==> src/rtl/seg7_pkg.sv <==
// Shared constants and helpers for the seven-segment scan driver.
package seg7_pkg;

    localparam logic [6:0] SEG_OFF = 7'b1111111;
    localparam logic [3:0] AN_OFF  = 4'b1111;

    // Active-low segment patterns {g,f,e,d,c,b,a}, indexed by hex digit.
    localparam logic [6:0] SEG_HEX [16] = '{
        7'b1000000, 7'b1111001, 7'b0100100, 7'b0110000,
        7'b0011001, 7'b0010010, 7'b0000010, 7'b1111000,
        7'b0000000, 7'b0010000, 7'b0001000, 7'b0000011,
        7'b1000110, 7'b0100001, 7'b0000110, 7'b0001110
    };

    // Bits needed to hold 0..n-1; never less than 1.
    function automatic int unsigned clog2(input int unsigned n);
        int unsigned r;
        r = 0;
        for (int unsigned v = n - 1; v > 0; v = v >> 1) begin
            r = r + 1;
        end
        if (r == 0) begin
            r = 1;
        end
        return r;
    endfunction

endpackage

==> src/rtl/seg7_hex_decode.sv <==
// Combinational hex digit to active-low segment pattern.
module seg7_hex_decode
    import seg7_pkg::*;
(
    input  logic [3:0] hex,
    output logic [6:0] seg
);

    // Table lookup of the segment pattern.
    always_comb begin
        seg = SEG_HEX[hex];
    end

endmodule

==> src/rtl/seg7_scan_driver.sv <==
// Four-digit multiplexed seven-segment driver with inter-digit blanking
// and optional leading-zero suppression.
module seg7_scan_driver
    import seg7_pkg::*;
#(
    parameter int unsigned REFRESH_DIV = 100000,
    parameter int unsigned BLANK_CYC   = 16,
    parameter int unsigned LEAD_BLANK  = 1
) (
    input  logic        clk,
    input  logic        reset,
    input  logic [15:0] value,
    input  logic        load,
    output logic [3:0]  an,
    output logic [6:0]  seg,
    output logic        dp,
    output logic [1:0]  digit_sel
);

    localparam int unsigned    CNT_W     = clog2(REFRESH_DIV);
    localparam logic [CNT_W-1:0] DIV_LAST  = CNT_W'(REFRESH_DIV - 1);
    localparam logic [CNT_W-1:0] BLANK_LIM = CNT_W'(BLANK_CYC);

    logic [15:0]      shown_q;
    logic [CNT_W-1:0] div_cnt;
    logic [1:0]       idx;
    logic [3:0]       nibble;
    logic [15:0]      upper;
    logic             digit_blank;
    logic [6:0]       dec_seg;
    logic [3:0]       an_d;
    logic [6:0]       seg_d;

    assign dp        = 1'b1;
    assign digit_sel = idx;

    // Capture the display word on load.
    always_ff @(posedge clk) begin
        if (reset) begin
            shown_q <= '0;
        end else if (load) begin
            shown_q <= value;
        end
    end

    // Slot divider and digit index; idx advances on the divider wrap.
    always_ff @(posedge clk) begin
        if (reset) begin
            div_cnt <= '0;
            idx     <= '0;
        end else if (div_cnt == DIV_LAST) begin
            div_cnt <= '0;
            idx     <= idx + 2'd1;
        end else begin
            div_cnt <= div_cnt + CNT_W'(1);
        end
    end

    // Select the current nibble and decide whether it is a leading zero.
    always_comb begin
        nibble      = shown_q[{idx, 2'b00} +: 4];
        upper       = shown_q >> {idx, 2'b00};
        digit_blank = (LEAD_BLANK != 0) && (idx != 2'd0) && (upper == 16'h0000);
    end

    seg7_hex_decode u_decode (
        .hex (nibble),
        .seg (dec_seg)
    );

    // Next anode/segment values: dark during the blank window or for a suppressed digit.
    always_comb begin
        an_d  = AN_OFF;
        seg_d = SEG_OFF;
        if ((div_cnt >= BLANK_LIM) && !digit_blank) begin
            an_d  = ~(4'b0001 << idx);
            seg_d = dec_seg;
        end
    end

    // Registered display outputs.
    always_ff @(posedge clk) begin
        if (reset) begin
            an  <= AN_OFF;
            seg <= SEG_OFF;
        end else begin
            an  <= an_d;
            seg <= seg_d;
        end
    end

endmodule

==> config.mk <==
export PLATFORM = ihp-sg13g2
export DESIGN_NAME = seg7_scan_driver
export DESIGN_NICKNAME = d
export VERILOG_FILES = /design/src/rtl/seg7_pkg.sv /design/src/rtl/seg7_hex_decode.sv /design/src/rtl/seg7_scan_driver.sv
export SDC_FILE = /design/constraint.sdc
export NUM_CORES = 1
export LEC_CHECK = 0
export ABC_AREA = 1
export BUFFER_PORTS_ARGS = -buffer_cell sg13g2_buf_2
export CELL_PAD_IN_SITES_DETAIL_PLACEMENT = 1
export CELL_PAD_IN_SITES_GLOBAL_PLACEMENT = 1
export CORE_MARGIN = 35
export CORE_UTILIZATION = 33
export CTS_CLUSTER_DIAMETER = 60
export DETAILED_ROUTE_END_ITERATION = 10
export GPL_TIMING_DRIVEN = 1
export PLACE_DENSITY = 0.67
export REMOVE_ABC_BUFFERS = 1
export SLEW_MARGIN = 5
export SYNTH_ARGS = -nofsm -noshare
export SYNTH_HDL_FRONTEND = slang
export SYNTH_HIERARCHICAL = 1
export SYNTH_SLANG_ARGS = --single-unit
==> constraint.sdc <==
create_clock -name clk -period 3.1 [get_ports clk]
set_input_delay 0.465 -clock clk [delete_from_list [all_inputs] [get_ports clk]]
set_output_delay 0.465 -clock clk [all_outputs]
set_load 0.02 [all_outputs]
## After elaboration in Yosys (flattened, before gate mapping)

Memory sizes are Yosys's and may differ from the RTL's. A register that Yosys moved wholly into a read port is not among the register bits.
Index checks and enable logic that the tools add are counted.

- Register bits: 39
- Latch bits: 0
- RAM bits: 0
- Memory bits (read-only): 112
- Input bits: 19
- Output and inout port bits: 14
- Word-level logic and storage cells: 22
- Memories: 1

- Add/subtract/negate cells: 2
- Multipliers: 0
- Div/mod/pow operators: 0
- Order comparisons: 1
- Eq/ne operators: 1
- Shift operators: 3
- Mux-type cells: 0
- Bitwise operators: 3
- Reductions and logical operators: 7

Memory list:

| name | depth | width | read ports | clocked after Yosys merged registers in | write ports | RTL line | RTL |
|---|---|---|---|---|---|---|---|
| (no name shown) | 16 | 7 | 1 | 1 | 0 | seg7_hex_decode.sv:11 | `seg = SEG_HEX[hex];` |

Operator list:

| operator | number |
|---|---|
| $add 17x1->17 const B | 1 |
| $eq 17x17->1 const B | 1 |
| $ge 17x5->1 const B | 1 |
| $logic_not 16->1 | 1 |
| $shiftx 16x5->4 | 1 |
| $shr 16x4->16 | 1 |
| $not 4->5 | 1 |
| $not 4->4 | 1 |
| $reduce_or 2->1 | 2 |
| $shl 1x2->4 const A | 1 |
| $add 2x1->2 const B | 1 |
| $logic_and 1x1->1 | 2 |
| $reduce_bool 2->1 | 1 |
| $logic_not 1->1 | 1 |
| $not 1->1 | 1 |

## Depth between registers and ports, before layout

Gate-level depths: netlist of the first run.

- Depth in word-level cells: 7
- Gate-level depth with buffers: 12
- Mapped depth without buffers: 11

## By module

Netlist of the first run, hierarchy kept.

Modules (own cells, without submodules):

| module | times used | cells an instance | area each (µm²) | sequential area each (µm²) |
|---|---|---|---|---|
| seg7_scan_driver | 1 | 239 | 3811.9 | 2253.5 |
| seg7_hex_decode | 1 | 37 | 321.1 | 0.0 |

## Worst setup path before layout of the first run

Ideal clock, no wire load.

- Path kind: flip-flop to flip-flop
- Start: reg idx[0] (netlist: digit_sel[0])
- End: reg seg[0]
- Library setup time: 121 ps
- Data arrival time: 1379 ps
- Data required time: 2979 ps
- Path slack: 1599 ps
- Cell stages (with the launch flop): 10
- Path buffers: 2
- Clock period less this slack: 1501 ps
- Path through: dfrbpq_1 -> buf_1 -> nor2_1 -> a22oi_1 -> nand3_1 -> nor2_1 -> and4_1 -> a221oi_1 -> buf_1 -> nand2b_1

- Elaborated cells on any way between the ends: 10
- Those cells by class: shift (2); bitwise (2); reduce/logical (6)

RTL lines:

| item | RTL line | RTL |
|---|---|---|
| from (decl) | seg7_scan_driver.sv:26 | `logic [1:0] idx;` |
| from (signal assigned) | seg7_scan_driver.sv:53 | `idx <= idx + 2'd1;` |
| $shiftx 16x5->4 | seg7_scan_driver.sv:61 | `nibble = shown_q[{idx, 2'b00} +: 4];` |
| named net nibble[1] | seg7_scan_driver.sv:27 | `logic [3:0] nibble;` |
| $not 4->5 (implied by the code) | seg7_hex_decode.sv:11 |  |
| to (decl) | seg7_scan_driver.sv:15 | `output logic [6:0] seg,` |

The timed path passes the listed nets, and every way through them passes these cells.
A chain may end at the register's enable or synchronous reset.

## Worst setup path after layout of the first run

- Start: reg div_cnt[0]
- End: reg div_cnt[16]

- Word-level cells in the longest chain between the ends: 2
- Elaborated cells on any way between the ends: 3
- Those cells by class: add/sub (1); eq/ne (1); reduce/logical (1)

Ends and longest elaborated chain:

| item | RTL line | RTL |
|---|---|---|
| from (decl) | seg7_scan_driver.sv:25 | `logic [CNT_W-1:0] div_cnt;` |
| from (signal assigned) | seg7_scan_driver.sv:55 | `div_cnt <= div_cnt + CNT_W'(1);` |
| branches (longest 2 deep; another with $add 17x1->17) | -- |  |

Several ways; the timed one is not identified.

==> results of run 1 <==
-- layout by cell type (no fill, tap or decap), drive strengths merged, types with 10 or more instances in the layout --
| master | n |
|---|---|
| buf | 49 |
| inv | 48 |
| tiehi | 47 |
| dfrbpq | 46 |
| nand2 | 36 |
| nor2 | 35 |
| o21ai | 25 |
| a21oi | 21 |
| nor3 | 21 |
| nand3 | 10 |
-- critical path, cell delays in order, from the launching register on --
cell      delay (ns)
dfrbpq_1        0.21
nand2_2         0.08
nor3_2          0.17
nand4_1         0.22
nor3_2          0.17
nand4_1         0.22
nor3_2          0.20
nand3_1         0.13
nand2_1         0.05
nor2b_2         0.09
-- logic make-up after synthesis --
kind of cell	Yosys count	synth area share, %
XOR/XNOR	2	0.702
other	1	0.176
buffers and inverters	54	7.81
AND/OR/NAND/NOR	122	25.1
flip-flops	46	54.5
AO/OA/AOI/OAI	51	11.7
-- registers in the layout (all words and copies together), names as in the netlist --
| signal | count |
|---|---|
| digit_sel | 2 |
| an | 4 |
| seg | 7 |
| div_cnt | 17 |
| shown_q | 16 |
-- cells in the mapped netlist (all sizes together) --
| cell | count | share of area (%) |
|---|---|---|
| xnor2 | 2 | 0.70 |
| inv | 46 | 6.4 |
| nand3 | 10 | 2.2 |
| nand2b | 8 | 1.8 |
| dfrbpq | 46 | 55 |
| nor4 | 1 | 0.26 |
| a221oi | 1 | 0.35 |
| nand4 | 7 | 1.8 |
| and2 | 1 | 0.22 |
| and4 | 1 | 0.35 |
| nor3 | 21 | 5.1 |
| a22oi | 3 | 0.79 |
| a21o | 1 | 0.31 |
| nor2 | 35 | 6.2 |
| nand2 | 36 | 6.6 |
| o21ai | 25 | 5.5 |
| a21oi | 21 | 4.7 |
| tiehi | 1 | 0.18 |
| buf | 8 | 1.4 |
| nor2b | 2 | 0.53 |
-- routing by layer --
layer	wire, µm	global-route usage (%)	share of wire, %	vias to the layer above
Metal3	3600	5.69	46	6
Metal2	4160	7.64	54	801
Metal1	-	-	-	1063
Metal5	1	0	0.013	-
Metal4	9	0	0.12	2
-- final cells by class --
| class | instances | share of cell area (%) |
|---|---|---|
| multi-input combinational | 175 | 31.6 |
| clock inverter | 2 | 0.222 |
| inverter | 46 | 5.41 |
| timing repair buffer | 40 | 7.08 |
| sequential | 46 | 46.0 |
| clock buffer | 9 | 2.67 |
| tie | 47 | 6.97 |
-- metrics by stage --
step	hold WS (ns)	power [mW]	instance area, µm²
after floorplan	0.258	0.857	4410
after global placement	0.268	0.880	4760
after detailed placement	0.281	0.881	4760
after CTS	0.295	1.12	4900
after global routing	0.314	1.15	4900
final	0.290	1.11	4900
-- power groups by stage --
| stage | logic (mW) | registers, mW | clock network [mW] |
|---|---|---|---|
| after global routing | 0.0783 | 0.804 | 0.266 |
| after global placement | 0.0665 | 0.813 | 0 |
| final | 0.0679 | 0.804 | 0.237 |
| after floorplan | 0.0460 | 0.811 | 0 |
| after detailed placement | 0.0676 | 0.813 | 0 |
| after CTS | 0.0678 | 0.803 | 0.247 |
-- path summary, 6_finish.rpt --
path	startpoint	endpoint	slack, ns	cells past startpoint
worst max register to register	div_cnt[0]	div_cnt[16]	1.44	9
worst min register to register	div_cnt[0]	div_cnt[0]	0.29	1
worst max-delay path	div_cnt[0]	div_cnt[16]	1.44	9
worst min-delay path	div_cnt[0]	div_cnt[0]	0.29	1
==> results.cfg, run 1 <==
[global_routing]
grt_pass1_wl_um = 12500
grt_pass1_vias = 2050
grt_max_degree = 9
antenna_found_initial = 0
grt_usage_pct = 3.29
overflow = 0

[place]
dp_cells = 354
post-dp-hpwl_um = 6370
pre_cts_slack_ns = 1.41
port_buffers = 31
gp_congestion = 0.494

[sta]
fmax_mhz = 601
worst_clock_skew_ns = 0.00816
relSlewSlack_pct = 83.8
fin_crit_sh_pct = 53.7
hold_viol = 0
tns_ns = 0
drv_fanout = 0
final.setup.worst_slack_ns = 1.44
worstMarginPinSlew_ns = 0.407
finalCriticalPeriod_ns = 1.66
rsz0062_at_grt = false
setup_violations = 0
maxSlewViolCount = 0

[finish]
post-route-util_pct = 41.4
final_nets = 384
synthToLayoutAreaGrowth_pct = 18.5
seq_area_mm2 = 0.00225
multi_input_area_mm2 = 0.00155
n_fill_cell = 879
diodes = 0
fin_cells = 365
drive_gt1_share_pct = 14.0

[run_status]
status = completed

[power]
power.internal_mw = 0.932
powerDensity_mw_per_mm2 = 226
power_frac_seq_pct = 72.5
vdd_drop_max_mv = 1.60
swShare_pct = 15.9
p_sw_mw = 0.176
pwr-share-clk_pct = 21.4
p_leak_nw = 414
p_comb_share_pct = 6.1

[floorplan]
taps = 0
die_h_um = 182
die_w_um = 182
initial_core_util_pct = 34.9
die-area_mm2 = 0.0331
rows = 28
pin_count = 33
core-area_mm2 = 0.0118

[drt]
drt-total-wl_um = 7770
drt_iter0_drc = 71
via_per_inst = 5.13
route.detailed.drc = 0
ant_nets = 0
wl_per_cell_um = 21.3
num_vias = 1872
firstDrtPassIters = 4

[logic_synthesis]
ys_ff_latch = 46
seq_area_frac_synth_pct = 54.5
synthesis.area_mm2 = 0.00413
yosysUniqueCellTypes = 27
synth_area_per_cell_um2 = 15.0
syn_inst = 276
synth_warnings = 4

[cts]
clockBufferDepth = 2
hold_buffers = 0
cts_max_level = 3
cts_sinks = 46
tritoncts = built
cts-root-buf = buf_4
clock_latency_ns = 0.24
postCtsSetupRepairBufs = 0
cts_resized = 0
clkTransAtPathRegs_ns = 0.04
numCtsBuffers = 9

[worst_setup_path]
critPathLaunchType = flop
required_ns = 3.21
worst_ep_arrival_time_ns = 1.78
worstSetupPathType = reg2reg
cp_max_fo = 6
worst_setup_path_end_kind = flop

[min_path]
hold_path_class = reg2reg

[run]
drv_cap = 0
(Power assumes the default switching activity.)
==> inputs of run 2 (changes only) <==
--- a/config.mk
+++ b/config.mk
@@ -14,7 +14,7 @@
 export CTS_CLUSTER_DIAMETER = 60
 export DETAILED_ROUTE_END_ITERATION = 10
 export GPL_TIMING_DRIVEN = 1
-export PLACE_DENSITY = 0.67
+export PLACE_DENSITY = 0.7
 export REMOVE_ABC_BUFFERS = 1
 export SLEW_MARGIN = 5
 export SYNTH_ARGS = -nofsm -noshare
==> constraint.sdc (replaced) <==
create_clock -name clk -period 1.4 [get_ports clk]
set_input_delay 0.21 -clock clk [delete_from_list [all_inputs] [get_ports clk]]
set_output_delay 0.21 -clock clk [all_outputs]
set_load 0.02 [all_outputs]
==> run 2 against run 1 <==
Cell area increased by 3.4%; first-iteration DRC count increased by 31%; largest cell class unchanged; wire length increased by 3.7%; flip-flop and latch count unchanged; core utilization increased by 1.4 points; total power increased by 120%; critical endpoint is now div_cnt[15]; hold slack got worse by 0.15 ns; global-route usage increased by 0.067 points; critical path type unchanged; non-clock buffer count increased by 20.
==> results.cfg, run 2 (same netlist as run 1, synthesis figures left out) <==
[run_status]
status = completed

[global_routing]
grt_pass1_wl_um = 12800
grt_max_degree = 9
antenna_found_initial = 0
grt_pass1_vias = 2157
overflow = 0
grt_usage_pct = 3.35

[floorplan]
taps = 0
die-area_mm2 = 0.0331
pin_count = 33
initial_core_util_pct = 34.9
die_w_um = 182
core-area_mm2 = 0.0118
rows = 28
die_h_um = 182

[drt]
route.detailed.drc = 0
firstDrtPassIters = 4
wl_per_cell_um = 20.9
wl_metal2_um = 4400
via_per_inst = 5.09
wl_metal4_um = 100
ant_nets = 0
drt_iter0_drc = 93
num_vias = 1960
drt-total-wl_um = 8060
wl_metal3_um = 3560

[sta]
fmax_mhz = 728
maxSlewViolCount = 0
fin_crit_sh_pct = 98.1
worst_clock_skew_ns = 0.00526
worstMarginPinSlew_ns = 0.250
relSlewSlack_pct = 90.0
finalCriticalPeriod_ns = 1.37
rsz0062_at_grt = true
hold_viol = 0
setup_violations = 0
tns_ns = 0
drv_fanout = 0

[power]
powerDensity_mw_per_mm2 = 487
p_leak_nw = 405
power.total_mw = 2.47
vdd_drop_max_mv = 4.41

[worst_setup_path]
slowest_delay_ns = 0.19
reg2reg_to = div_cnt[15]
required_ns = 1.52
worst_setup_path_end_kind = flop
cp_top_family = simple AND/OR/NAND/NOR gates
cp_slowest_cell = dfrbpq_2
worst-path-buf-inv = 1
cp_max_fo = 5
r2r-start = div_cnt[1]
crit_top_cell = nor3_2
worstSetupPathType = reg2reg
r2r_setup_slack_ns = 0.03
critPathLaunchType = flop
cp_cell_sequence = nand2_2 -> nor3_2 -> nand4_1 -> nor3_2 -> nand4_1 -> nor3_2 -> nand3_1 -> buf_1 -> nand2_1 -> nor2_1
worst_ep_arrival_time_ns = 1.49
r2r_cells = 10

[place]
post-dp-hpwl_um = 6410
gp_congestion = 0.488
dp_cells = 365
port_buffers = 31

[cts]
clock_latency_ns = 0.23
clkTransAtPathRegs_ns = 0.04
numCtsBuffers = 9
cts_sinks = 46
cts-root-buf = buf_4
cts_max_level = 3
tritoncts = built
clockBufferDepth = 2

[finish]
mostFrequentLayoutCells = tiehi, inv_1, dfrbpq_1, buf_2, nand2_1
mostFrequentLayoutCell = tiehi
top_register = div_cnt
drive_gt1_share_pct = 15.8
final_nets = 404
diodes = 0
reg.largest.list = div_cnt x17, shown_q x16, seg x7
synthToLayoutAreaGrowth_pct = 22.6
largest_reg_flops = 17
fin_cells = 385

[min_path]
hp-start = reset
hold_path_class = in2reg
holdPathEnd = digit_sel[1]
hold_depth = 2

[run]
drv_cap = 0
-- run 2: changes by cell type in the layout (fill, tap and decap cells not counted), moves of 2 or more --
cell	delta
buf_1	+16
buf_2	+4
dfrbpq_1	-2
dfrbpq_2	+2
nor2_1	-3
nor2_2	+3
-- run 2: cell type report --
type	instances	area [µm²]
clock buffers	9	131
clock inverters	2	10.9
fillers	877	6770
inverters	46	265
multi-input cells	175	1560
flip-flops and latches	46	2260
tie cells	47	341
repair buffers	60	499
-- run 2: through the flow --
step                hold WS [ns]  setup WS [ns]  util [%]  instance area (µm²)
global route               0.116         -0.125      42.8                 5070
finish                     0.140         0.0266      42.8                 5070
global placement           0.300        -0.0480      40.8                 4840
floorplan                  0.258         -0.119         -                 4410
CTS                        0.127        0.00880      42.3                 5000
detailed placement         0.297        -0.0671      40.8                 4840
-- run 2: worst max-delay path by stage --
stage | startpoint | endpoint | slack [ns] | cells past startpoint
floorplan | digit_sel[0] | seg[0] | -0.12 | 8
global placement | digit_sel[0] | seg[6] | -0.05 | 9
detailed placement | digit_sel[0] | seg[4] | -0.07 | 8
CTS | div_cnt[1] | div_cnt[16] | 0.009 | 9
global route | div_cnt[1] | div_cnt[15] | -0.12 | 10
finish | div_cnt[1] | div_cnt[15] | 0.03 | 10
-- run 2: routing by layer --
metal | up-vias | GRT usage, % | share of wire [%]
Metal1 | 1102 | - | -
Metal2 | 840 | 8.01 | 55
Metal3 | 18 | 5.63 | 44
Metal4 | 0 | 0 | 1.2
Metal5 | - | 0 | 0
-- run 2: what timing repair did --
action                     4_1_cts  5_1_grt
hold buffers                     0        0
gates resized for setup          1        8
setup buffers                    3        6
setup endpoints to repair       10       13
pin swaps                        1        5
-- run 2: where the power goes --
group / internal, mW / switching (mW) / total, mW
sequential: 1.77 / 0.0132 / 1.78
combinational: 0.0624 / 0.0956 / 0.158
clock: 0.241 / 0.287 / 0.528
total: 2.07 / 0.396 / 2.47
-- run 2: worst register-to-register path: stages (launching register included) --
cell and delay (ns):
dfrbpq_2 0.19, nand2_2 0.07, nor3_2 0.09, nand4_1 0.18
nor3_2 0.11, nand4_1 0.16, nor3_2 0.16, nand3_1 0.15
buf_1 0.09, nand2_1 0.04, nor2_1 0.03
==> inputs of run 3 (changes only) <==
--- a/config.mk
+++ b/config.mk
@@ -10,11 +10,11 @@
 export CELL_PAD_IN_SITES_DETAIL_PLACEMENT = 1
 export CELL_PAD_IN_SITES_GLOBAL_PLACEMENT = 1
 export CORE_MARGIN = 35
-export CORE_UTILIZATION = 33
+export CORE_UTILIZATION = 48
 export CTS_CLUSTER_DIAMETER = 60
 export DETAILED_ROUTE_END_ITERATION = 10
 export GPL_TIMING_DRIVEN = 1
-export PLACE_DENSITY = 0.7
+export PLACE_DENSITY = 0.91
 export REMOVE_ABC_BUFFERS = 1
 export SLEW_MARGIN = 5
 export SYNTH_ARGS = -nofsm -noshare
==> constraint.sdc (replaced) <==
create_clock -name clk -period 1.6 [get_ports clk]
set_input_delay 0.24 -clock clk [delete_from_list [all_inputs] [get_ports clk]]
set_output_delay 0.24 -clock clk [all_outputs]
set_load 0.02 [all_outputs]
==> run 3 against run 2 <==
Core utilization up 19 points; combinational power down 15%; count of clock-buffer cells in the layout stayed put.
==> results.cfg, run 3 (same netlist as run 1, synthesis figures left out) <==
[drt]
wl_metal2_um = 4210
drt-total-wl_um = 8080
route.detailed.drc = 0
wl_metal3_um = 3800
wl_per_cell_um = 21.7
ant_nets = 0
via_per_inst = 5.30
wl_metal4_um = 65
firstDrtPassIters = 4
num_vias = 1978
drt_iter0_drc = 134

[place]
pre_cts_slack_ns = 0.0883
port_buffers = 31
gp_congestion = 0.511
post-dp-hpwl_um = 6510

[min_path]
hold_path_class = in2reg
hold_depth = 2
holdPathEnd = digit_sel[1]
hp-start = reset

[floorplan]
die_h_um = 163
die-area_mm2 = 0.0265
die_w_um = 163
pin_count = 33
rows = 23
core-area_mm2 = 0.00805
initial_core_util_pct = 51.3
taps = 0

[sta]
worstMarginPinSlew_ns = 0.352
relSlewSlack_pct = 86.0
drv_fanout = 0
fin_crit_sh_pct = 92.4
hold_viol = 0
final.setup.worst_slack_ns = 0.121
fmax_mhz = 676
setup_violations = 0
rsz0062_at_grt = true
worst_clock_skew_ns = 0.00372
finalCriticalPeriod_ns = 1.48
maxSlewViolCount = 0

[cts]
clkTransAtPathRegs_ns = 0.04
clockBufferDepth = 2
cts_sinks = 46
numCtsBuffers = 9
cts_max_level = 3
tritoncts = built
hold_buffers = 0
clock_latency_ns = 0.24
cts-root-buf = buf_4

[finish]
n_fill_cell = 587
synthToLayoutAreaGrowth_pct = 20.1
drive_gt1_share_pct = 13.9
final_nets = 392
largest_reg_flops = 17
reg.largest.list = div_cnt x17, shown_q x16, seg x7
post-route-util_pct = 61.6
top_register = div_cnt
mostFrequentLayoutCells = tiehi, inv_1, dfrbpq_1, nor2_1, nand2_1
mostFrequentLayoutCell = tiehi
diodes = 0

[worst_setup_path]
r2r-start = div_cnt[0]
cp_slowest_cell = dfrbpq_1
cp_max_fo = 5
crit_top_cell = nor3_2
slowest_delay_ns = 0.21
worstSetupPathType = reg2reg
required_ns = 1.72
reg2reg_to = div_cnt[16]
worst_ep_arrival_time_ns = 1.60
critPathLaunchType = flop
r2r_cells = 9
r2r_setup_slack_ns = 0.12
cp_cell_sequence = nand2_2 -> nor3_2 -> nand4_1 -> nor3_2 -> nand4_1 -> nor3_2 -> nand3_1 -> nand2_1 -> nor2b_2
cp_top_family = simple AND/OR/NAND/NOR gates
worst-path-buf-inv = 0
worst_setup_path_end_kind = flop

[power]
p_leak_nw = 167
powerDensity_mw_per_mm2 = 434
vdd_drop_max_mv = 4.65

[run]
drv_cap = 0

[global_routing]
grt_pass1_wl_um = 12700
grt_usage_pct = 4.25
antenna_found_initial = 0
grt_pass1_vias = 2042
overflow = 0
grt_max_degree = 9

[run_status]
status = completed
run 3: per-layer routing:
layer	vias to the layer above	share of wire, %	GRT usage [%]
Metal5	-	0	0
Metal4	0	0.80	0
Metal3	20	47	7.09
Metal2	875	52	10.2
Metal1	1083	-	-
run 3: final cells by class:
class                      instances  area, µm²  share of cell area [%]
sequential                        46       2250                    45.4
inverter                          46        265                    5.34
tie                               47        341                    6.87
clock inverter                     2       10.9                   0.219
timing repair buffer              48        412                    8.30
clock buffer                       9        131                    2.63
multi-input combinational        175       1550                    31.2
run 3: through the flow:
stage | instances | setup TNS, ns | hold WS (ns) | area [µm²] | power (mW)
floorplan | 314 | 0 | 0.258 | 4410 | 1.66
global placement | 357 | 0 | 0.270 | 4780 | 1.70
detailed placement | 357 | 0 | 0.281 | 4780 | 1.71
CTS | 368 | 0 | 0.146 | 4930 | 2.17
global route | 373 | -0.00390 | 0.135 | 4960 | 2.23
finish | 373 | 0 | 0.150 | 4960 | 2.15
run 3: worst max path at each step:
stage / start / to / slack [ns] / depth (start not counted)
after floorplan: digit_sel[0] / seg[0] / 0.08 / 8
after global placement: div_cnt[0] / div_cnt[16] / 0.16 / 9
after detailed placement: div_cnt[0] / div_cnt[16] / 0.09 / 9
after CTS: div_cnt[0] / div_cnt[16] / 0.05 / 9
after global routing: div_cnt[0] / div_cnt[15] / -0.004 / 9
final: div_cnt[0] / div_cnt[16] / 0.12 / 9
run 3: power breakdown:
group | internal [mW] | switching [mW] | total, mW
combinational | 0.0509 | 0.0838 | 0.135
sequential | 1.55 | 0.0133 | 1.56
clock | 0.210 | 0.250 | 0.461
run 3: repair_timing:
item | 4_1_cts | 5_1_grt
gates resized for setup | 0 | 0
setup buffers | 0 | 5
setup endpoints to repair | 0 | 5
